Note: the PDK is modified. The flow below ran on IHP SG13G2 with a modified .lib file, in which the cells' delays, pin capacitances and power were randomly rescaled. The results are therefore not those of the original IHP SG13G2. The other PDK files (.lef, .gds, wire RC) are unchanged.

**config.mk**
```make
export PLATFORM = ihp-sg13g2
export DESIGN_NAME = muldiv_unit_flat
export DESIGN_NICKNAME = d
export VERILOG_FILES = /design/src/rtl/rvcpu_pkg.sv /design/src/rtl/muldiv_unit_if.sv /design/src/rtl/muldiv_step.sv /design/src/rtl/muldiv_unit.sv /design/src/flat_wrapper.sv
export SDC_FILE = /design/constraint.sdc
export NUM_CORES = 1
export LEC_CHECK = 0
export ABC_AREA = 1
export BUFFER_PORTS_ARGS = -buffer_cell sg13g2_buf_1
export CAP_MARGIN = 0
export CORE_AREA = 20 20 240 243
export CTS_CLUSTER_SIZE = 6
export DETAILED_ROUTE_END_ITERATION = 10
export DIE_AREA = 0 0 260 263
export GPL_TIMING_DRIVEN = 0
export LIB_FILES = /design/modified/sg13g2_stdcell_typ_1p20V_25C.lib
export PLACE_DENSITY = 0.78
export SLEW_MARGIN = 20
export SYNTH_ARGS = -nofsm -noshare
export SYNTH_HDL_FRONTEND = slang
export SYNTH_SLANG_ARGS = --single-unit
```
**constraint.sdc**
```tcl
create_clock -name clk -period 2.25 [get_ports clk]
set_clock_uncertainty 0.15 [all_clocks]
set_input_delay 0.1125 -clock clk [delete_from_list [all_inputs] [get_ports clk]]
set_output_delay 0.1125 -clock clk [all_outputs]
set_load 0.01 [all_outputs]
```
**src/rtl/rvcpu_pkg.sv**
```systemverilog
// Shared types and constants for the RV32M iterative multiply/divide unit.
package rvcpu_pkg;

  localparam int XLEN = 32;
  localparam int MULDIV_ITER = 32;
  localparam int MULDIV_LAT = 33;
  localparam logic [6:0] FUNCT7_MULDIV = 7'b0000001;

  typedef enum logic [2:0] {
    OP_MUL    = 3'b000,
    OP_MULH   = 3'b001,
    OP_MULHSU = 3'b010,
    OP_MULHU  = 3'b011,
    OP_DIV    = 3'b100,
    OP_DIVU   = 3'b101,
    OP_REM    = 3'b110,
    OP_REMU   = 3'b111
  } muldiv_op_e;

  typedef enum logic [1:0] {
    IDLE = 2'd0,
    CALC = 2'd1,
    FIX  = 2'd2,
    DONE = 2'd3
  } muldiv_state_e;

  function automatic logic op_signed_a(input muldiv_op_e op);
    return op inside {OP_MUL, OP_MULH, OP_MULHSU, OP_DIV, OP_REM};
  endfunction

  function automatic logic op_signed_b(input muldiv_op_e op);
    return op inside {OP_MUL, OP_MULH, OP_DIV, OP_REM};
  endfunction

endpackage

```
**src/rtl/muldiv_unit_if.sv**
```systemverilog
// Request/response bundle between the EX-stage control and the muldiv unit.
interface muldiv_unit_if;
  import rvcpu_pkg::*;

  logic             start;
  logic             flush;
  muldiv_op_e       op;
  logic [XLEN-1:0]  rs1_val;
  logic [XLEN-1:0]  rs2_val;
  logic             busy;
  logic             done;
  logic [XLEN-1:0]  result;

  modport master (output start, flush, op, rs1_val, rs2_val,
                  input  busy, done, result);
  modport slave  (input  start, flush, op, rs1_val, rs2_val,
                  output busy, done, result);
endinterface

```
**src/rtl/muldiv_step.sv**
```systemverilog
// One combinational iteration: shift-add multiply or restoring-divide step.
module muldiv_step
  import rvcpu_pkg::*;
(
  input  logic              is_div,
  input  logic [2*XLEN-1:0] acc_i,
  input  logic [XLEN-1:0]   opnd_i,
  output logic [2*XLEN-1:0] acc_o
);

  logic [XLEN:0] sum;
  logic [XLEN:0] rem_sh;
  logic [XLEN:0] diff;

  // acc holds {partial product, multiplier} or {remainder, dividend/quotient}
  always_comb begin
    sum    = {1'b0, acc_i[2*XLEN-1:XLEN]} + (acc_i[0] ? {1'b0, opnd_i} : '0);
    rem_sh = acc_i[2*XLEN-1:XLEN-1];
    diff   = rem_sh - {1'b0, opnd_i};
    if (!is_div) begin
      acc_o = {sum, acc_i[XLEN-1:1]};
    end else if (!diff[XLEN]) begin
      acc_o = {diff[XLEN-1:0], acc_i[XLEN-2:0], 1'b1};
    end else begin
      acc_o = {rem_sh[XLEN-1:0], acc_i[XLEN-2:0], 1'b0};
    end
  end

endmodule

```
**src/rtl/muldiv_unit.sv**
```systemverilog
// Iterative RV32M execute unit: 32 iterations on magnitudes, sign fix-up in FIX.
//   state | meaning
//   IDLE  | waiting for start
//   CALC  | one multiply/divide iteration per cycle
//   FIX   | sign correction, special-case override, result register
//   DONE  | done pulse; may accept the next start
module muldiv_unit
  import rvcpu_pkg::*;
(
  input  logic         clk,
  input  logic         rst_n,
  muldiv_unit_if.slave bus
);

  localparam logic [4:0] LAST_ITER = 5'(MULDIV_ITER - 1);

  muldiv_state_e     state_q, state_d;
  muldiv_op_e        op_q, op_d;
  logic [4:0]        count_q, count_d;
  logic [2*XLEN-1:0] acc_q, acc_d, step_acc;
  logic [XLEN-1:0]   opnd_q, opnd_d;
  logic [XLEN-1:0]   result_q, result_d;
  logic              neg_res_q, neg_res_d;
  logic              neg_rem_q, neg_rem_d;
  logic              div_zero_q, div_zero_d;
  logic              ovf_q, ovf_d;

  logic              accept, sign_a, sign_b;
  logic [XLEN-1:0]   mag_a, mag_b;
  logic [2*XLEN-1:0] prod_fix;
  logic [XLEN-1:0]   quo_fix, rem_fix, fix_result;

  always_ff @(posedge clk) begin
    if (!rst_n) begin
      state_q    <= IDLE;
      op_q       <= OP_MUL;
      count_q    <= '0;
      acc_q      <= '0;
      opnd_q     <= '0;
      result_q   <= '0;
      neg_res_q  <= 1'b0;
      neg_rem_q  <= 1'b0;
      div_zero_q <= 1'b0;
      ovf_q      <= 1'b0;
    end else begin
      state_q    <= state_d;
      op_q       <= op_d;
      count_q    <= count_d;
      acc_q      <= acc_d;
      opnd_q     <= opnd_d;
      result_q   <= result_d;
      neg_res_q  <= neg_res_d;
      neg_rem_q  <= neg_rem_d;
      div_zero_q <= div_zero_d;
      ovf_q      <= ovf_d;
    end
  end

  // A flush in the same cycle as start discards the start.
  assign accept = (state_q == IDLE || state_q == DONE) && bus.start && !bus.flush;

  always_comb begin
    state_d = state_q;
    case (state_q)
      IDLE:    if (accept) state_d = CALC;
      CALC:    if (bus.flush) state_d = IDLE;
               else if (count_q == LAST_ITER) state_d = FIX;
      FIX:     state_d = bus.flush ? IDLE : DONE;
      DONE:    state_d = accept ? CALC : IDLE;
      default: state_d = IDLE;
    endcase
  end

  always_comb begin
    bus.busy = (state_q == CALC) || (state_q == FIX);
    bus.done = (state_q == DONE);
  end

  assign bus.result = result_q;

  always_comb begin
    sign_a = op_signed_a(bus.op) && bus.rs1_val[XLEN-1];
    sign_b = op_signed_b(bus.op) && bus.rs2_val[XLEN-1];
    mag_a  = sign_a ? -bus.rs1_val : bus.rs1_val;
    mag_b  = sign_b ? -bus.rs2_val : bus.rs2_val;
  end

  muldiv_step u_step (
    .is_div (op_q[2]),
    .acc_i  (acc_q),
    .opnd_i (opnd_q),
    .acc_o  (step_acc)
  );

  // Divide by zero leaves the dividend magnitude in the remainder half, so
  // REM/REMU by zero fall out of the normal sign fix without an override.
  always_comb begin
    prod_fix   = neg_res_q ? -acc_q : acc_q;
    quo_fix    = neg_res_q ? -acc_q[XLEN-1:0] : acc_q[XLEN-1:0];
    rem_fix    = neg_rem_q ? -acc_q[2*XLEN-1:XLEN] : acc_q[2*XLEN-1:XLEN];
    fix_result = quo_fix;
    case (op_q)
      OP_MUL:                       fix_result = prod_fix[XLEN-1:0];
      OP_MULH, OP_MULHSU, OP_MULHU: fix_result = prod_fix[2*XLEN-1:XLEN];
      OP_DIV:  fix_result = div_zero_q ? '1 : (ovf_q ? {1'b1, {(XLEN-1){1'b0}}} : quo_fix);
      OP_DIVU: fix_result = div_zero_q ? '1 : quo_fix;
      OP_REM:  fix_result = ovf_q ? '0 : rem_fix;
      OP_REMU: fix_result = rem_fix;
      default: fix_result = quo_fix;
    endcase
  end

  always_comb begin
    op_d       = op_q;
    count_d    = count_q;
    acc_d      = acc_q;
    opnd_d     = opnd_q;
    result_d   = result_q;
    neg_res_d  = neg_res_q;
    neg_rem_d  = neg_rem_q;
    div_zero_d = div_zero_q;
    ovf_d      = ovf_q;
    if (accept) begin
      op_d       = bus.op;
      count_d    = '0;
      neg_res_d  = sign_a ^ sign_b;
      neg_rem_d  = sign_a;
      div_zero_d = bus.op[2] && (bus.rs2_val == '0);
      ovf_d      = (bus.op == OP_DIV || bus.op == OP_REM) &&
                   (bus.rs1_val == {1'b1, {(XLEN-1){1'b0}}}) && (bus.rs2_val == '1);
      if (bus.op[2]) begin
        acc_d  = {{XLEN{1'b0}}, mag_a};
        opnd_d = mag_b;
      end else begin
        acc_d  = {{XLEN{1'b0}}, mag_b};
        opnd_d = mag_a;
      end
    end else if (state_q == CALC && !bus.flush) begin
      acc_d   = step_acc;
      count_d = count_q + 5'd1;
    end else if (state_q == FIX && !bus.flush) begin
      result_d = fix_result;
    end
  end

endmodule

```
**src/flat_wrapper.sv**
```systemverilog
// flat-port wrapper written by rule: the top's interface ports become plain ports
module muldiv_unit_flat import rvcpu_pkg::*;
  (clk, rst_n, bus_start, bus_flush, bus_op, bus_rs1_val, bus_rs2_val, bus_busy, bus_done, bus_result);
  muldiv_unit_if bus_i ();
  input  logic clk;
  input  logic rst_n;
  input wire logic [$bits(bus_i.start)-1:0] bus_start;
  input wire logic [$bits(bus_i.flush)-1:0] bus_flush;
  input wire logic [$bits(bus_i.op)-1:0] bus_op;
  input wire logic [$bits(bus_i.rs1_val)-1:0] bus_rs1_val;
  input wire logic [$bits(bus_i.rs2_val)-1:0] bus_rs2_val;
  output wire logic [$bits(bus_i.busy)-1:0] bus_busy;
  output wire logic [$bits(bus_i.done)-1:0] bus_done;
  output wire logic [$bits(bus_i.result)-1:0] bus_result;
  assign bus_i.start = bus_start;
  assign bus_i.flush = bus_flush;
  assign bus_i.op = bus_op;
  assign bus_i.rs1_val = bus_rs1_val;
  assign bus_i.rs2_val = bus_rs2_val;
  assign bus_busy = bus_i.busy;
  assign bus_done = bus_i.done;
  assign bus_result = bus_i.result;
  muldiv_unit u_core (.clk(clk), .rst_n(rst_n), .bus(bus_i));
endmodule
```
**ihp-sg13g2_excerpts/config.mk**
```make
# Some lines of ihp-sg13g2/config.mk
# A value set with ?= is a default, which the design's own settings replace.
export DONT_USE_CELLS += \
sg13g2_lgcp_1 \
sg13g2_sighold \
sg13g2_slgcp_1 \
sg13g2_dfrbp_2
export MIN_ROUTING_LAYER    ?= Metal2
export MAX_ROUTING_LAYER    ?= Metal5
```
**ihp-sg13g2_excerpts/tech.lef**
```lef
# Some lines of ihp-sg13g2/lef/sg13g2_tech.lef
LAYER Metal1
  TYPE ROUTING ;
  DIRECTION HORIZONTAL ;
  PITCH 0.42 ;
  WIDTH 0.16 ;
END Metal1
LAYER Metal2
  TYPE ROUTING ;
  DIRECTION VERTICAL ;
  PITCH 0.48 ;
  WIDTH 0.20 ;
END Metal2
LAYER Metal3
  TYPE ROUTING ;
  DIRECTION HORIZONTAL ;
  PITCH 0.42 ;
  WIDTH 0.20 ;
END Metal3
LAYER Metal4
  TYPE ROUTING ;
  DIRECTION VERTICAL ;
  PITCH 0.48 ;
  WIDTH 0.20 ;
END Metal4
LAYER Metal5
  TYPE ROUTING ;
  DIRECTION HORIZONTAL ;
  PITCH 0.42 ;
  WIDTH 0.20 ;
END Metal5
# Some lines of ihp-sg13g2/lef/sg13g2_stdcell.lef
SITE CoreSite
  CLASS CORE ;
  SIZE 0.48 BY 3.78 ;
END CoreSite
```
**ihp-sg13g2_excerpts/setRC.tcl**
```tcl
# Some lines of ihp-sg13g2/setRC.tcl
# kohm/um and pF/um, for estimates until the routed wires are extracted.
set_layer_rc -layer Metal2 -resistance 2.53519E-03 -capacitance 1.69121E-04
set_layer_rc -layer Metal3 -resistance 1.54329E-03 -capacitance 1.82832E-04
set_layer_rc -layer Metal4 -resistance 6.31424E-04 -capacitance 1.66454E-04
set_layer_rc -layer Metal5 -resistance 6.84051E-04 -capacitance 8.57431E-05
set_wire_rc -signal -resistance 2.07259E-03 -capacitance 1.73072E-04
set_wire_rc -clock -resistance 2.48603E-03 -capacitance 1.44812E-04
```
**ihp-sg13g2_excerpts/modified/cells.lib**
```liberty
/* Modified .lib (not the original IHP SG13G2 values) */
/* An excerpt, not the whole library; the values are the modified ones that the flow read. It holds,
   for a selection of cell families, the type with the most total area after synthesis (run 1). Some
   cells of the worst setup path after synthesis (run 1) are included. Some of that path's arcs have
   their delay table, with only the index points near the path's slews and loads. Of an arc's
   conditions, only those that set its delay on the path are kept. Further tables are examples, with
   their first few index points only. Everything else is left out. */
/* /design/modified/sg13g2_stdcell_typ_1p20V_25C.lib (modified) */
library (sg13g2_stdcell_typ_1p20V_25C) {
  delay_model : table_lookup;
  capacitive_load_unit (1,pf);
  leakage_power_unit : "1pW";
  time_unit : "1ns";
  voltage_unit : "1V";
  nom_voltage : 1.2;
  power_lut_template (POWER_7x7ds1) {
    variable_1 : input_transition_time;
    variable_2 : total_output_net_capacitance;
  }
  lu_table_template (TIMING_DELAY_7x7ds1) {
    variable_1 : input_net_transition;
    variable_2 : total_output_net_capacitance;
  }
  power_lut_template (passive_POWER_7x1ds1) {
    variable_1 : input_transition_time;
  }
  cell (sg13g2_a21oi_1) {
    area : 9.072;
    cell_leakage_power : 84.713;
    pin (Y) {
      direction : "output";
      function : "!((A1*A2)+B1)";
      timing () {
        related_pin : "A1";
        timing_sense : negative_unate;
        timing_type : combinational;
        cell_fall (TIMING_DELAY_7x7ds1) {
          index_1 ("0.0186, 0.0966");
          index_2 ("0.001, 0.0234");
          values ( \
            "0.0288257, 0.0980222", \
            "0.0501018, 0.12869" \
          );
        }
      }
    }
    pin (A1) {
      direction : "input";
      capacitance : 0.00343587;
      rise_capacitance : 0.00340395;
      fall_capacitance : 0.00346779;
    }
    pin (A2) {
      direction : "input";
      capacitance : 0.00347642;
      rise_capacitance : 0.00352923;
      fall_capacitance : 0.0034236;
    }
    pin (B1) {
      direction : "input";
      capacitance : 0.00328125;
      rise_capacitance : 0.00336163;
      fall_capacitance : 0.00320088;
    }
  }
  cell (sg13g2_and2_1) {
    area : 9.072;
    cell_leakage_power : 74.3094;
    pin (X) {
      direction : "output";
      function : "(A*B)";
      timing () {
        related_pin : "A";
        timing_sense : positive_unate;
        timing_type : combinational;
        cell_rise (TIMING_DELAY_7x7ds1) {
          index_1 ("0.0186, 0.0966");
          index_2 ("0.001, 0.0234");
          values ( \
            "0.0483972, 0.0986099", \
            "0.0718957, 0.122819" \
          );
        }
      }
    }
    pin (A) {
      direction : "input";
      capacitance : 0.00251713;
      rise_capacitance : 0.00251893;
      fall_capacitance : 0.00251533;
    }
    pin (B) {
      direction : "input";
      capacitance : 0.00251076;
      rise_capacitance : 0.0025636;
      fall_capacitance : 0.00245791;
    }
  }
  cell (sg13g2_buf_1) {
    area : 7.2576;
    cell_leakage_power : 121.349;
    pin (X) {
      direction : "output";
      function : "A";
    }
    pin (A) {
      direction : "input";
      capacitance : 0.00208232;
      rise_capacitance : 0.00210931;
      fall_capacitance : 0.00205533;
    }
  }
  cell (sg13g2_buf_8) {
    area : 23.5872;
    pin (X) {
      direction : "output";
      function : "A";
      timing () {
        related_pin : "A";
        timing_sense : positive_unate;
        timing_type : combinational;
        cell_fall (TIMING_DELAY_7x7ds1) {
          index_1 ("0.0186, 0.0966, 0.174");
          index_2 ("0.001, 0.1872");
          values ( \
            "0.0592584, 0.120869", \
            "0.0941861, 0.156934", \
            "0.117441, 0.182223" \
          );
        }
      }
    }
    pin (A) {
      direction : "input";
      capacitance : 0.00788052;
      rise_capacitance : 0.00801214;
      fall_capacitance : 0.0077489;
    }
  }
  cell (sg13g2_dfrbpq_1) {
    area : 48.9888;
    cell_leakage_power : 566.673;
    pin (Q) {
      direction : "output";
      function : "IQ";
      timing () {
        related_pin : "CLK";
        timing_sense : non_unate;
        timing_type : rising_edge;
        cell_fall (TIMING_DELAY_7x7ds1) {
          index_1 ("0.0186, 0.0966");
          index_2 ("0.001, 0.0234, 0.039");
          values ( \
            "0.0817711, 0.110833, 0.129177", \
            "0.101704, 0.130832, 0.14925" \
          );
        }
      }
    }
    pin (CLK) {
      direction : "input";
      capacitance : 0.00293586;
      rise_capacitance : 0.00314751;
      fall_capacitance : 0.00268893;
      internal_power () {
        rise_power (passive_POWER_7x1ds1) {
          index_1 ("0.0186, 0.0966");
          values ( \
            "0.00938978, 0.00906142" \
          );
        }
      }
    }
    pin (D) {
      direction : "input";
      capacitance : 0.0015048;
      rise_capacitance : 0.0014941;
      fall_capacitance : 0.0015155;
    }
    pin (RESET_B) {
      direction : "input";
      capacitance : 0.00539186;
      rise_capacitance : 0.00540239;
      fall_capacitance : 0.00538308;
    }
    ff (IQ,IQN) {
      clear : "RESET_B'";
      clocked_on : "CLK";
      next_state : "D";
    }
  }
  cell (sg13g2_inv_1) {
    area : 5.4432;
    cell_leakage_power : 54.8128;
    pin (Y) {
      direction : "output";
      function : "!(A)";
    }
    pin (A) {
      direction : "input";
      capacitance : 0.00349829;
      rise_capacitance : 0.00356142;
      fall_capacitance : 0.00343517;
    }
  }
  cell (sg13g2_inv_8) {
    area : 18.144;
    pin (Y) {
      direction : "output";
      function : "!(A)";
      timing () {
        related_pin : "A";
        timing_sense : negative_unate;
        timing_type : combinational;
        cell_rise (TIMING_DELAY_7x7ds1) {
          index_1 ("0.0186, 0.0966");
          index_2 ("0.001, 0.1872, 0.312");
          values ( \
            "0.0127387, 0.0660098, 0.0999024", \
            "0.0234387, 0.0990717, 0.134335" \
          );
        }
      }
    }
    pin (A) {
      direction : "input";
      capacitance : 0.0273899;
      rise_capacitance : 0.0278796;
      fall_capacitance : 0.0269001;
    }
  }
  cell (sg13g2_nand2_1) {
    area : 7.2576;
    cell_leakage_power : 47.1224;
    pin (Y) {
      direction : "output";
      function : "!(A*B)";
      internal_power () {
        related_pin : "B";
        rise_power (POWER_7x7ds1) {
          index_1 ("0.0186, 0.0966");
          index_2 ("0.001, 0.0234, 0.039");
          values ( \
            "0.00141943, 0.00152679, 0.00150883", \
            "0.00130842, 0.00142773, 0.00143152" \
          );
        }
      }
    }
    pin (A) {
      direction : "input";
      capacitance : 0.00297251;
      rise_capacitance : 0.00301547;
      fall_capacitance : 0.00292955;
    }
    pin (B) {
      direction : "input";
      capacitance : 0.00306746;
      rise_capacitance : 0.00318891;
      fall_capacitance : 0.00294601;
    }
  }
  cell (sg13g2_nand3_1) {
    area : 9.072;
    pin (Y) {
      direction : "output";
      function : "!(A*B*C)";
      timing () {
        related_pin : "C";
        timing_sense : negative_unate;
        timing_type : combinational;
        cell_fall (TIMING_DELAY_7x7ds1) {
          index_1 ("0.0186, 0.0966, 0.174");
          index_2 ("0.001, 0.0234");
          values ( \
            "0.0371482, 0.125133", \
            "0.0538804, 0.145446", \
            "0.0649279, 0.162619" \
          );
        }
      }
    }
    pin (A) {
      direction : "input";
      capacitance : 0.00296616;
      rise_capacitance : 0.00300321;
      fall_capacitance : 0.00292911;
    }
    pin (B) {
      direction : "input";
      capacitance : 0.00309977;
      rise_capacitance : 0.00320836;
      fall_capacitance : 0.00299119;
    }
    pin (C) {
      direction : "input";
      capacitance : 0.00306855;
      rise_capacitance : 0.00319326;
      fall_capacitance : 0.00294383;
    }
  }
  cell (sg13g2_nor2_1) {
    area : 7.2576;
    cell_leakage_power : 85.4112;
    pin (Y) {
      direction : "output";
      function : "!(A+B)";
    }
    pin (A) {
      direction : "input";
      capacitance : 0.00367922;
      rise_capacitance : 0.00364474;
      fall_capacitance : 0.00371371;
    }
    pin (B) {
      direction : "input";
      capacitance : 0.00353206;
      rise_capacitance : 0.00362125;
      fall_capacitance : 0.00344286;
    }
  }
  cell (sg13g2_nor2_2) {
    area : 10.8864;
    pin (Y) {
      direction : "output";
      function : "!(A+B)";
      timing () {
        related_pin : "B";
        timing_sense : negative_unate;
        timing_type : combinational;
        cell_rise (TIMING_DELAY_7x7ds1) {
          index_1 ("0.0186, 0.0966");
          index_2 ("0.001, 0.0234");
          values ( \
            "0.0288866, 0.092365", \
            "0.047974, 0.123915" \
          );
        }
      }
    }
    pin (A) {
      direction : "input";
      capacitance : 0.00702202;
      rise_capacitance : 0.0069667;
      fall_capacitance : 0.00707734;
    }
    pin (B) {
      direction : "input";
      capacitance : 0.00678123;
      rise_capacitance : 0.00695886;
      fall_capacitance : 0.00660359;
    }
  }
  cell (sg13g2_o21ai_1) {
    area : 9.072;
    cell_leakage_power : 112.71;
    pin (Y) {
      direction : "output";
      function : "!((A1+A2)*B1)";
      timing () {
        related_pin : "A2";
        timing_sense : negative_unate;
        timing_type : combinational;
        cell_rise (TIMING_DELAY_7x7ds1) {
          index_1 ("0.0186, 0.0966");
          index_2 ("0.001, 0.0234");
          values ( \
            "0.0298267, 0.110346", \
            "0.0448277, 0.128516" \
          );
        }
      }
      internal_power () {
        related_pin : "B1";
        rise_power (POWER_7x7ds1) {
          index_1 ("0.0186, 0.0966");
          index_2 ("0.001, 0.0234, 0.039");
          values ( \
            "0.00148448, 0.00193465, 0.00192797", \
            "0.00135005, 0.00172776, 0.00176192" \
          );
        }
      }
    }
    pin (A1) {
      direction : "input";
      capacitance : 0.00431558;
      rise_capacitance : 0.00443415;
      fall_capacitance : 0.00419702;
    }
    pin (A2) {
      direction : "input";
      capacitance : 0.00427597;
      rise_capacitance : 0.00451525;
      fall_capacitance : 0.00403668;
    }
    pin (B1) {
      direction : "input";
      capacitance : 0.00410833;
      rise_capacitance : 0.00422351;
      fall_capacitance : 0.00399314;
    }
  }
  cell (sg13g2_or2_1) {
    area : 9.072;
    cell_leakage_power : 99.9586;
    pin (X) {
      direction : "output";
      function : "(A+B)";
      timing () {
        related_pin : "A";
        timing_sense : positive_unate;
        timing_type : combinational;
        cell_rise (TIMING_DELAY_7x7ds1) {
          index_1 ("0.0186, 0.0966, 0.174");
          index_2 ("0.001, 0.0234");
          values ( \
            "0.0417114, 0.0905323", \
            "0.0692125, 0.118421", \
            "0.0869478, 0.136799" \
          );
        }
      }
    }
    pin (A) {
      direction : "input";
      capacitance : 0.00264156;
      rise_capacitance : 0.00263145;
      fall_capacitance : 0.00265166;
    }
    pin (B) {
      direction : "input";
      capacitance : 0.00245792;
      rise_capacitance : 0.00251339;
      fall_capacitance : 0.00240244;
    }
  }
  cell (sg13g2_tiehi) {
    area : 7.2576;
    cell_leakage_power : 37.1623;
    pin (L_HI) {
      direction : "output";
      function : "1";
    }
  }
  cell (sg13g2_xnor2_1) {
    area : 14.5152;
    cell_leakage_power : 157.761;
    pin (Y) {
      direction : "output";
      function : "!(A^B)";
      timing () {
        related_pin : "B";
        timing_sense : positive_unate;
        timing_type : combinational;
        when : "A";
        cell_rise (TIMING_DELAY_7x7ds1) {
          index_1 ("0.0186, 0.0966");
          index_2 ("0.001, 0.0234, 0.039");
          values ( \
            "0.0544575, 0.107917, 0.142163", \
            "0.0802648, 0.13493, 0.169494" \
          );
        }
      }
    }
    pin (A) {
      direction : "input";
      capacitance : 0.00489096;
      rise_capacitance : 0.00491983;
      fall_capacitance : 0.00486208;
    }
    pin (B) {
      direction : "input";
      capacitance : 0.00442683;
      rise_capacitance : 0.00444536;
      fall_capacitance : 0.0044083;
    }
  }
}
```
# results with the modified .lib
# The excerpt's cells in the synthesized netlist (run 1)
# synth_cell_usage
cell_type,n,area_um2
dfrbpq_1,142,6956.4
nand2_1,635,4608.6
o21ai_1,348,3157.1
nand3_1,298,2703.5
inv_1,404,2199.1
xnor2_1,94,1364.4
buf_1,183,1328.1
a21oi_1,146,1324.5
nor2_1,46,333.8
and2_1,20,181.4
nor2_2,14,152.4
buf_8,5,117.9
inv_8,3,54.4
or2_1,5,45.4
tiehi,1,7.3
types not in the excerpt (19),230,2638.0
total,2574,27172.3

# Worst setup path after synthesis (run 1), arc by arc
# OpenSTA, ideal clock, no wires.
# synth_path_start
path_type,register -> register
launch_clock_arrival_ns,0.0000
# synth_arcs
cell_type,arc,edges,in_slew_ns,output_load_pF,cell_delay_ns
dfrbpq_1,CLK -> Q,rise -> fall,0.0000,0.0078,0.0858
buf_8,A -> X,fall -> fall,0.0179,0.0389,0.0715
inv_8,A -> Y,fall -> rise,0.0282,0.0077,0.0161
nand3_1,C -> Y,rise -> fall,0.0107,0.0138,0.0854
inv_2,A -> Y,fall -> rise,0.0874,0.0030,0.0279
nand3_1,A -> Y,rise -> fall,0.0212,0.0138,0.0797
inv_2,A -> Y,fall -> rise,0.0887,0.0075,0.0350
nand3_1,A -> Y,rise -> fall,0.0279,0.0138,0.0815
inv_2,A -> Y,fall -> rise,0.0887,0.0075,0.0350
nand3_1,A -> Y,rise -> fall,0.0279,0.0033,0.0396
buf_4,A -> X,fall -> fall,0.0358,0.0167,0.0767
nor2_2,B -> Y,fall -> rise,0.0266,0.0058,0.0449
[... 21 more ...],-,-,-,-,-
nor2_2,B -> Y,fall -> rise,0.0345,0.0111,0.0625
nand3_1,A -> Y,rise -> fall,0.0610,0.0097,0.0736
inv_2,A -> Y,fall -> rise,0.0704,0.0104,0.0355
nand2_2,A -> Y,rise -> fall,0.0294,0.0204,0.0485
inv_4,A -> Y,fall -> rise,0.0481,0.0075,0.0216
nand3_1,A -> Y,rise -> fall,0.0162,0.0078,0.0547
buf_8,A -> X,fall -> fall,0.0590,0.0486,0.0932
buf_16,A -> X,fall -> fall,0.0327,0.0404,0.0722
o21ai_1,A2 -> Y,fall -> rise,0.0225,0.0044,0.0430
xnor2_1,B -> Y,rise -> rise,0.0417,0.0034,0.0679
a21oi_1,A1 -> Y,rise -> fall,0.0538,0.0067,0.0571
a21oi_2,A1 -> Y,fall -> rise,0.0467,0.0015,0.0387
# synth_path_end
t_arrival_ns,2.1967
required_ns,2.0369
setup_slack_ns,-0.1597

# results with the modified .lib
==> run_results.csv, run 1 <==
group,metric,value,unit
hold_path,min_delay_path_depth,2,
timing,relSlewSlack,0.837,
die,dieArea,68400,um2
setup_path,cp.required,2370,ps
detailed_routing,totalWireLength,114,mm
grt,grt_use_metal4,0.0908,
power_and_ir_drop,power,9.89,mW
clock_tree,h-tree-depth,5,
timing,rsz0062_at_grt,"yes",
timing,fin_crit_sh,1.36,
clock_tree,cts_buffer_depth,3,
place,io_buffer_count,91,
grt,grt_usage,0.200,
die,fp.dieW,260,um
detailed_routing,vias,23600,
timing,worst_pin_slew,409,ps
setup_path,crit_type,"register to register",
power_and_ir_drop,irDropWorstVdd,13.3,mV
setup_path,crit_path_max_incr_delay,140,ps
setup_path,worst_path_max_delay_cell,"nand3_1",
final_layout,final_cells,3456,
die,die_h,263,um
detailed_routing,drt-initial-drc-count,3462,
final_layout,final_core_util,0.772,
final_layout,nNetsFinal,3515,
grt,grt_pass1_vias,20700,
die,fp-row-count,58,
place,gp_congestion,0.578,
final_layout,multi_input_comb_area,16400,um2
setup_path,startpoint_type,"register",
clock_tree,path_clk_slew,30,ps
power_and_ir_drop,power_density,266,nW/um2
final_layout,area_growth,36.9,%
run_status,violations,"max-fanout violations, negative setup slack",
grt,use_metal2,0.457,
yosys,synth.cell_area,27200,um2
yosys,ys_ff_latch,142,
clock_tree,cts_root_buffer,"buf_8",
setup_path,r2r-end,"u_core.bus.result[29]$_SDFFE_PN0P_",
yosys,synth.top_cell.area_share,0.256,
setup_path,rr_worst_depth,45,
run_status,status,"finished, violations left",
grt,top_usage_layer,"Metal2",
timing,slew_viol_final,0,
detailed_routing,post_drt_wl_per_cell,32.9,um
grt,grt_pass1_wl,154,mm
timing,hold_viol,0,
setup_path,cp.depth,45,
timing,setup_viol,73,
detailed_routing,antenna_left,0,
grt,use_metal3,0.283,
grt,grt_max_degree,17,
die,initial_utilization,0.564,
setup_path,r2r-start,"u_core.acc_q[1]$_SDFFE_PN0P_",
setup_path,crit_top_cell,"nand2_2",
clock_tree,cts_made_buffers,49,
setup_path,crit_fanout,4,
hold_path,min_from,"u_core.count_q[3]$_SDFFE_PP0P_",
final_layout,nFillCells,1959,
hold_path,worstHoldPathType,"register to register",
grt,grt-ovfl-total,0,
yosys,synth_area_leaders,"dfrbpq_1 (26%), nand2_1 (17%), o21ai_1 (12%)",
place,dp_cells,2925,
setup_path,path_delay_family,"simple AND/OR/NAND/NOR gates",
final_layout,diodes,0,
final_layout,seq_area,6970,um2
detailed_routing,drt_pass1_iterations,6,
detailed_routing,drc,0,
yosys,yosysWarnings,1,
detailed_routing,vias_per_cell,6.82,
hold_path,hold-path-endpoint,"u_core.count_q[3]$_SDFFE_PP0P_",
clock_tree,cts.sinks,142,
timing,min_period,3050,ps
grt,antenna_found_initial,0,
setup_path,r2r_slack,-800,ps
timing,max_freq,328,MHz
place,post-dp-hpwl,72.6,mm
die,top_level_ports,105,
timing,fanout_violations,1,
run,maxCapViolCount,0,
final_layout,drive_gt1_frac,0.0900,
yosys,synth_seq_area_share,0.256,
clock_tree,tritoncts,"built",
die,core-area,48200,um2
setup_path,critical_path_arrival,3170,ps
setup_path,endpoint_kind,"register",
yosys,synth.distinct_cells,34,
yosys,avgSynthCellArea,10.6,um2
setup_path,path_buf_inv,16,
yosys,syn_inst,2574,
timing,setup_ws,-800,ps
clock_tree,clkLatencyLatePin,350,ps
yosys,yosys.area.top_type,"dfrbpq_1",
power_and_ir_drop,leakagePower,795,nW
die,n_tap_cell,0,
final cells by class:
| class | instances | area share |
|---|---|---|
| timing repair buffer | 697 | 0.184 |
| multi-input combinational | 1789 | 0.440 |
| sequential | 142 | 0.187 |
| clock buffer | 63 | 0.0459 |
| inverter | 422 | 0.0651 |
| tie | 142 | 0.0277 |
| buffer | 201 | 0.0496 |
per-stage QoR:
step	area (um2)	setup TNS [ps]	hold WS [ps]	setup WS, ps
2_1_floorplan	28200	-4030	8.41	-160
3_3_place_gp	28900	-27940	20.0	-504
3_5_place_dp	29800	-44350	19.8	-940
4_1_cts	36000	-8170	2.91	-244
5_1_grt	37200	-33880	34.5	-831
6_report	37200	-28380	22.5	-800
worst min-delay path: stages (launching register included):
cell	delay (ps)
dfrbpq_1	90
inv_1	30
a21oi_1	40
where the power goes:
| group | switching, mW | total (mW) | internal [mW] |
|---|---|---|---|
| sequential | 0.0575 | 3.07 | 3.01 |
| combinational | 1.58 | 2.73 | 1.15 |
| clock | 1.08 | 4.08 | 3.01 |
| total | 2.71 | 9.89 | 7.17 |
how the worst max path moves through the flow:
stage                                  startpoint                            endpoint  slack, ps
finish               u_core.acc_q[1]$_SDFFE_PN0P_  u_core.bus.result[29]$_SDFFE_PN0P_       -800
global route         u_core.acc_q[2]$_SDFFE_PN0P_  u_core.bus.result[13]$_SDFFE_PN0P_       -830
CTS                  u_core.acc_q[0]$_SDFFE_PN0P_  u_core.bus.result[22]$_SDFFE_PN0P_       -240
detailed placement  u_core.acc_q[32]$_SDFFE_PN0P_       u_core.acc_q[63]$_SDFFE_PN0P_       -940
global placement    u_core.opnd_q[1]$_SDFFE_PN0P_        u_core.acc_q[0]$_SDFFE_PN0P_       -500
floorplan            u_core.acc_q[2]$_SDFFE_PN0P_  u_core.bus.result[14]$_SDFFE_PN0P_       -160
logic make-up (layout without fill, tap and decap cells):
| family | count (synthesis) | in the layout | share of synthesized area |
|---|---|---|---|
| simple gates | 1146 | 1146 | 0.347 |
| flops | 142 | 142 | 0.256 |
| compound gates | 541 | 541 | 0.187 |
| buf+inv | 642 | 1383 | 0.155 |
| other cells | 1 | 142 | 0.000267 |
| xor+xnor | 102 | 102 | 0.0545 |
repair_timing:
action	4_1_cts	5_1_grt
hold endpoints to repair	71	0
hold buffers	107	0
setup buffers	333	95
endpoints found under the setup margin	69	106
pin swaps	44	78
gates resized for setup	84	154
state kept, by name (all words and copies together) (netlist names):
signal             count
u_core.neg_rem_q       1
u_core.opnd_q         32
u_core.neg_res_q       1
u_core.div_zero_q      1
u_core.bus.result     32
u_core.ovf_q           1
u_core.acc_q          64
u_core.op_q            3
u_core.state_q         2
u_core.count_q         5
layout by cell type, fill, tap and decap left out, types with 22 or more instances in the layout:
cell           netlist  layout
nand2_2             12      68
dlygate4sd3_1        0     102
nand2_1            635     579
nand3_1            298     298
a21oi_1            146     119
buf_4                6      22
a21oi_2              4      31
tiehi                1     142
xnor2_1             94      94
buf_2               24      41
dfrbpq_1           142     137
o21ai_1            348     348
nand2b_1            41      41
nor2_1              46      37
buf_16               2      37
buf_8                5      51
inv_1              404     391
nor2_2              14      23
a21o_1              33      33
nand3b_1            40      40
buf_1              183     706
cells in the mapped netlist, drive strengths merged:
| cell | n |
|---|---|
| nor4 | 8 |
| a22oi | 4 |
| or2 | 5 |
| tiehi | 1 |
| nor3 | 3 |
| buf | 220 |
| xor2 | 8 |
| inv | 422 |
| and2 | 20 |
| xnor2 | 94 |
| o21ai | 348 |
| a221oi | 6 |
| nor2b | 1 |
| nand2 | 647 |
| a21o | 33 |
| a21oi | 150 |
| dfrbpq | 142 |
| nor2 | 60 |
| and3 | 2 |
| nand2b | 41 |
| nand4 | 19 |
| nand3b | 40 |
| or3 | 2 |
| nand3 | 298 |
routing by layer:
layer   vias to the layer above  wire (um)  part of all wire
Metal1                     9859          -                 -
Metal2                    10200      40100              0.35
Metal3                     3091      42700              0.38
Metal4                      380      28300              0.25
Metal5                        -       2510             0.022
(Power assumes the default switching activity.)
==> run 2, diff against run 1 <==
--- a/config.mk
+++ b/config.mk
@@ -15,6 +15,8 @@
 export GPL_TIMING_DRIVEN = 0
 export LIB_FILES = /design/modified/sg13g2_stdcell_typ_1p20V_25C.lib
 export PLACE_DENSITY = 0.78
+export RECOVER_POWER = 50
+export SETUP_SLACK_MARGIN = 0.5
 export SLEW_MARGIN = 20
 export SYNTH_ARGS = -nofsm -noshare
 export SYNTH_HDL_FRONTEND = slang
# results with the modified .lib
==> run_results.csv, run 2 (synthesis results as in run 1) <==
group,metric,value,unit
run_status,status,"finished, violations left",
run_status,violations,"max-fanout violations, negative setup slack",
die,dieArea,68400,um2
setup_path,worst_path_max_delay_cell,"buf_2",
timing,fanout_violations,1,
power_and_ir_drop,power_density,267,nW/um2
setup_path,r2r-end,"u_core.bus.result[7]$_SDFFE_PN0P_",
clock_tree,path_clk_slew,30,ps
setup_path,crit_top_cell,"buf_1",
final_layout,final_common_cell,"buf_1",
die,die_h,263,um
clock_tree,h-tree-depth,5,
hold_path,min_delay_path_depth,8,
grt,grt_max_degree,17,
hold_path,min_from,"bus_rs2_val[3]",
final_layout,nNetsFinal,3514,
grt,grt_pass1_vias,19900,
setup_path,rr_worst_depth,45,
setup_path,endpoint_kind,"register",
place,dp_cells,2925,
power_and_ir_drop,leakagePower,789,nW
setup_path,r2r_slack,-1060,ps
hold_path,hold-path-endpoint,"u_core.ovf_q$_SDFFE_PN0P_",
detailed_routing,totalWireLength,115,mm
setup_path,r2r-start,"u_core.acc_q[2]$_SDFFE_PN0P_",
final_layout,drive_gt1_frac,0.112,
timing,relSlewSlack,0.832,
place,io_buffer_count,91,
place,gp_congestion,0.596,
detailed_routing,vias_per_cell,6.79,
final_layout,final_core_util,0.777,
setup_path,crit_type,"register to register",
final_layout,area_growth,37.9,%
timing,rsz0062_at_grt,"yes",
setup_path,cp.required,2380,ps
run,maxCapViolCount,0,
final_layout,diodes,0,
timing,hold_viol,0,
hold_path,worstHoldPathType,"input pin to register",
setup_path,crit_path_max_incr_delay,110,ps
timing,slew_viol_final,0,
timing,min_period,3310,ps
final_layout,largest_reg_flops,64,
grt,grt_pass1_wl,150,mm
grt,grt_usage,0.196,
detailed_routing,drt-initial-drc-count,3542,
detailed_routing,vias,23400,
die,core-area,48200,um2
clock_tree,cts_root_buffer,"buf_8",
setup_path,critical_path_arrival,3440,ps
timing,setup_ws,-1060,ps
final_layout,final_cell_mix,"buf_1 (652), nand2_1 (575), inv_1 (386), o21ai_1 (348), nand3_1 (298)",
clock_tree,tritoncts,"built",
final_layout,final_cells,3455,
final_layout,top_register,"u_core.acc_q",
clock_tree,clkLatencyLatePin,360,ps
timing,worst_pin_slew,421,ps
timing,timing.hold.ws,17.4,ps
final_layout,seq_area,6960,um2
clock_tree,cts_made_buffers,49,
detailed_routing,drc,0,
die,fp.dieW,260,um
timing,max_freq,302,MHz
timing,fin_crit_sh,1.47,
final_layout,nFillCells,1982,
detailed_routing,post_drt_wl_per_cell,33.3,um
clock_tree,cts.sinks,142,
detailed_routing,drt_pass1_iterations,5,
die,fp-row-count,58,
setup_path,crit_fanout,2,
grt,antenna_found_initial,0,
power_and_ir_drop,irDropWorstVdd,11.4,mV
timing,setup_viol,93,
grt,grt-ovfl-total,0,
die,initial_utilization,0.564,
final_layout,multi_input_comb_area,16400,um2
setup_path,startpoint_type,"register",
die,n_tap_cell,0,
clock_tree,cts_buffer_depth,3,
place,post-dp-hpwl,73.4,mm
power_and_ir_drop,power,10.0,mW
die,top_level_ports,105,
detailed_routing,antenna_left,0,
-- run 2: what timing repair did --
item,4_1_cts,5_1_grt
endpoints found under the hold margin,73,5
endpoints found under the setup margin,123,133
setup buffers,256,119
pin swaps,57,96
resized for setup,99,187
hold buffers,89,3
-- run 2: worst max path at each step --
stage | startpoint | end | slack (ps)
2_1_floorplan | u_core.acc_q[2]$_SDFFE_PN0P_ | u_core.bus.result[14]$_SDFFE_PN0P_ | -160
3_3_place_gp | u_core.acc_q[2]$_SDFFE_PN0P_ | u_core.bus.result[12]$_SDFFE_PN0P_ | -410
3_5_place_dp | u_core.acc_q[32]$_SDFFE_PN0P_ | u_core.acc_q[58]$_SDFFE_PN0P_ | -720
4_1_cts | u_core.acc_q[2]$_SDFFE_PN0P_ | u_core.bus.result[8]$_SDFFE_PN0P_ | -390
5_1_grt | u_core.acc_q[2]$_SDFFE_PN0P_ | u_core.bus.result[14]$_SDFFE_PN0P_ | -1110
6_report | u_core.acc_q[2]$_SDFFE_PN0P_ | u_core.bus.result[7]$_SDFFE_PN0P_ | -1060
-- run 2: where the power goes --
| part | internal [mW] | total [mW] | switching [mW] |
|---|---|---|---|
| logic | 1.25 | 2.89 | 1.64 |
| clock network | 3.01 | 4.08 | 1.07 |
| registers | 3.01 | 3.05 | 0.0413 |
-- run 2: final cells by class --
| class | count | area share |
|---|---|---|
| multi-input combinational | 1789 | 0.438 |
| timing repair buffer | 677 | 0.178 |
| tie | 142 | 0.0275 |
| buffer | 220 | 0.0607 |
| inverter | 422 | 0.0651 |
| clock buffer | 63 | 0.0456 |
| sequential | 142 | 0.186 |
-- run 2: worst max-delay path, delay by kind of cell, from the launching register on --
family,cells,cell delay [ps]
compound gates,2,120
buf+inv,37,2430
flops,1,100
simple gates,6,440
-- run 2: layer usage --
metal,GRT usage,wire (um),share of wire,up-vias
Metal2,0.448,41100,0.36,10200
Metal5,0.00717,2420,0.021,-
Metal4,0.0785,28200,0.25,319
Metal3,0.277,43200,0.38,3071
Metal1,-,-,-,9872
-- run 2: stage by stage --
step,area [um2],setup slack (ps),setup TNS [ps]
after global placement,29300,-406,-14440
after CTS,35800,-387,-12910
after global routing,37500,-1110,-56720
final,37500,-1060,-44520
after detailed placement,30100,-725,-36350
after floorplan,28600,-160,-4090
==> run 3, diff against run 2 <==
--- a/config.mk
+++ b/config.mk
@@ -15,7 +15,7 @@
 export GPL_TIMING_DRIVEN = 0
 export LIB_FILES = /design/modified/sg13g2_stdcell_typ_1p20V_25C.lib
 export PLACE_DENSITY = 0.78
-export RECOVER_POWER = 50
+export RECOVER_POWER = 25
 export SETUP_SLACK_MARGIN = 0.5
 export SLEW_MARGIN = 20
 export SYNTH_ARGS = -nofsm -noshare
# results with the modified .lib
==> run_results.csv, run 3 (synthesis results as in run 1) <==
group,metric,value,unit
timing,max_freq,302,MHz
clock_tree,cts.sinks,142,
final_layout,largest_reg_flops,64,
die,fp-row-count,58,
die,die_h,263,um
place,post-dp-hpwl,73.4,mm
setup_path,path_buf_inv,37,
die,fp.dieW,260,um
run_status,violations,"max-fanout violations, negative setup slack",
timing,relSlewSlack,0.831,
final_layout,area_growth,38.0,%
detailed_routing,totalWireLength,115,mm
setup_path,r2r_slack,-1060,ps
run_status,status,"finished, violations left",
run,maxCapViolCount,0,
grt,grt_pass1_vias,19900,
power_and_ir_drop,p_sw_frac,0.274,
die,top_level_ports,105,
setup_path,startpoint_type,"register",
timing,min_period,3310,ps
final_layout,nFillCells,1978,
hold_path,min_delay_path_depth,8,
detailed_routing,drc,0,
detailed_routing,drt_pass1_iterations,8,
setup_path,endpoint_kind,"register",
power_and_ir_drop,power,10.0,mW
hold_path,worstHoldPathType,"input pin to register",
clock_tree,clkLatencyLatePin,360,ps
final_layout,drive_gt1_frac,0.114,
detailed_routing,drt-initial-drc-count,3407,
grt,grt_max_degree,17,
setup_path,critical_path_arrival,3440,ps
setup_path,crit_top_cell,"buf_1",
die,dieArea,68400,um2
final_layout,nNetsFinal,3514,
setup_path,crit_fanout,2,
clock_tree,cts_root_buffer,"buf_8",
power_and_ir_drop,p_comb_frac,0.288,
grt,grt_pass1_wl,150,mm
clock_tree,h-tree-depth,5,
timing,worst_pin_slew,425,ps
detailed_routing,vias_per_cell,6.80,
die,initial_utilization,0.564,
clock_tree,cts_buffer_depth,3,
setup_path,cp.depth,45,
power_and_ir_drop,irDropWorstVdd,11.4,mV
power_and_ir_drop,p_seq_frac,0.305,
die,n_tap_cell,0,
grt,grt_usage,0.196,
timing,fin_crit_sh,1.47,
place,io_buffer_count,91,
timing,setup_viol,93,
die,core-area,48200,um2
setup_path,crit_path_max_incr_delay,110,ps
detailed_routing,vias,23500,
place,gp_congestion,0.596,
timing,fanout_violations,1,
setup_path,path_delay_family,"buffers and inverters",
grt,grt-ovfl-total,0,
power_and_ir_drop,p_clk_frac,0.407,
final_layout,final_core_util,0.778,
power_and_ir_drop,internal_power,7.27,mW
detailed_routing,post_drt_wl_per_cell,33.3,um
final_layout,seq_area,6960,um2
final_layout,diodes,0,
grt,antenna_found_initial,0,
final_layout,top_register,"u_core.acc_q",
timing,slew_viol_final,0,
clock_tree,path_clk_slew,30,ps
timing,rsz0062_at_grt,"yes",
detailed_routing,antenna_left,0,
timing,setup_ws,-1060,ps
final_layout,multi_input_comb_area,16400,um2
timing,timing.hold.ws,19.6,ps
final_layout,final_common_cell,"buf_1",
setup_path,rr_worst_depth,45,
setup_path,crit_type,"register to register",
power_and_ir_drop,p_sw,2.75,mW
timing,finalSetupTns,-46110,ps
setup_path,cp.required,2380,ps
final_layout,final_cell_mix,"buf_1 (647), nand2_1 (575), inv_1 (386), o21ai_1 (348), nand3_1 (298)",
power_and_ir_drop,leakagePower,789,nW
clock_tree,cts_made_buffers,49,
power_and_ir_drop,power_density,267,nW/um2
setup_path,worst_path_max_delay_cell,"nand3_1",
timing,hold_viol,0,
clock_tree,tritoncts,"built",
==> run 3: cell count changes in the layout (fill, tap and decap cells not counted) <==
cell and change:
nor2_1 -2, buf_1 -5, buf_2 +3, nor2_2 +2, buf_4 +2
==> run 3: per-layer routing <==
layer   wire length (um)  vias up  share of wire  global-route usage
Metal5              2410        -          0.021             0.00717
Metal4             28300      317           0.25              0.0785
Metal3             43200     3139           0.38               0.277
Metal2             40900    10200           0.36               0.448
Metal1                 -     9863              -                   -
==> run 3: path summary, 6_finish.rpt <==
path,start,end
worst max register to register,u_core.acc_q[2]$_SDFFE_PN0P_,u_core.bus.result[7]$_SDFFE_PN0P_
worst max-delay path,u_core.acc_q[2]$_SDFFE_PN0P_,u_core.bus.result[7]$_SDFFE_PN0P_
worst min-delay path,bus_rs2_val[3],u_core.ovf_q$_SDFFE_PN0P_
worst min register to register,u_core.bus.result[29]$_SDFFE_PN0P_,u_core.bus.result[29]$_SDFFE_PN0P_
==> run 3: power by group through the flow <==
stage	Combinational [mW]	Sequential, mW	Clock, mW
6_report	2.89	3.05	4.08
5_1_grt	2.98	3.05	4.20
4_1_cts	2.35	3.05	4.02
3_5_place_dp	1.74	3.07	0
3_3_place_gp	1.60	3.07	0
2_1_floorplan	1.16	3.06	0
==> run 3: area by class of cell <==
| type | instances | share of cell area |
|---|---|---|
| Sequential cell | 142 | 0.186 |
| Multi-Input combinational cell | 1789 | 0.438 |
| Clock buffer | 63 | 0.0455 |
| Inverter | 422 | 0.0650 |
| Timing Repair Buffer | 677 | 0.178 |
| Tie cell | 142 | 0.0275 |
| Buffer | 220 | 0.0609 |
==> run 3: metrics by stage <==
step / instances / instance area, um2 / setup slack [ps]
floorplan: 2715 / 28600 / -160
global placement: 2806 / 29300 / -406
detailed placement: 2925 / 30100 / -725
CTS: 3333 / 35800 / -387
global route: 3455 / 37500 / -1110
finish: 3455 / 37500 / -1060
==> run 3: worst reg2reg max path: cells and delay by family, from the launching register on <==
family / cells / stage delay, ps
buffers and inverters: 37 / 2440
and+or+nand+nor: 6 / 430
AOI/OAI and AO/OA: 2 / 110
DFF: 1 / 100
==> run 3: what timing repair did <==
| item | 4_1_cts | 5_1_grt |
|---|---|---|
| pin swaps | 57 | 96 |
| setup buffers | 256 | 119 |
| setup endpoints to repair | 123 | 133 |
| hold buffers | 89 | 3 |
| hold endpoints to repair | 73 | 5 |
| resized for setup | 99 | 187 |
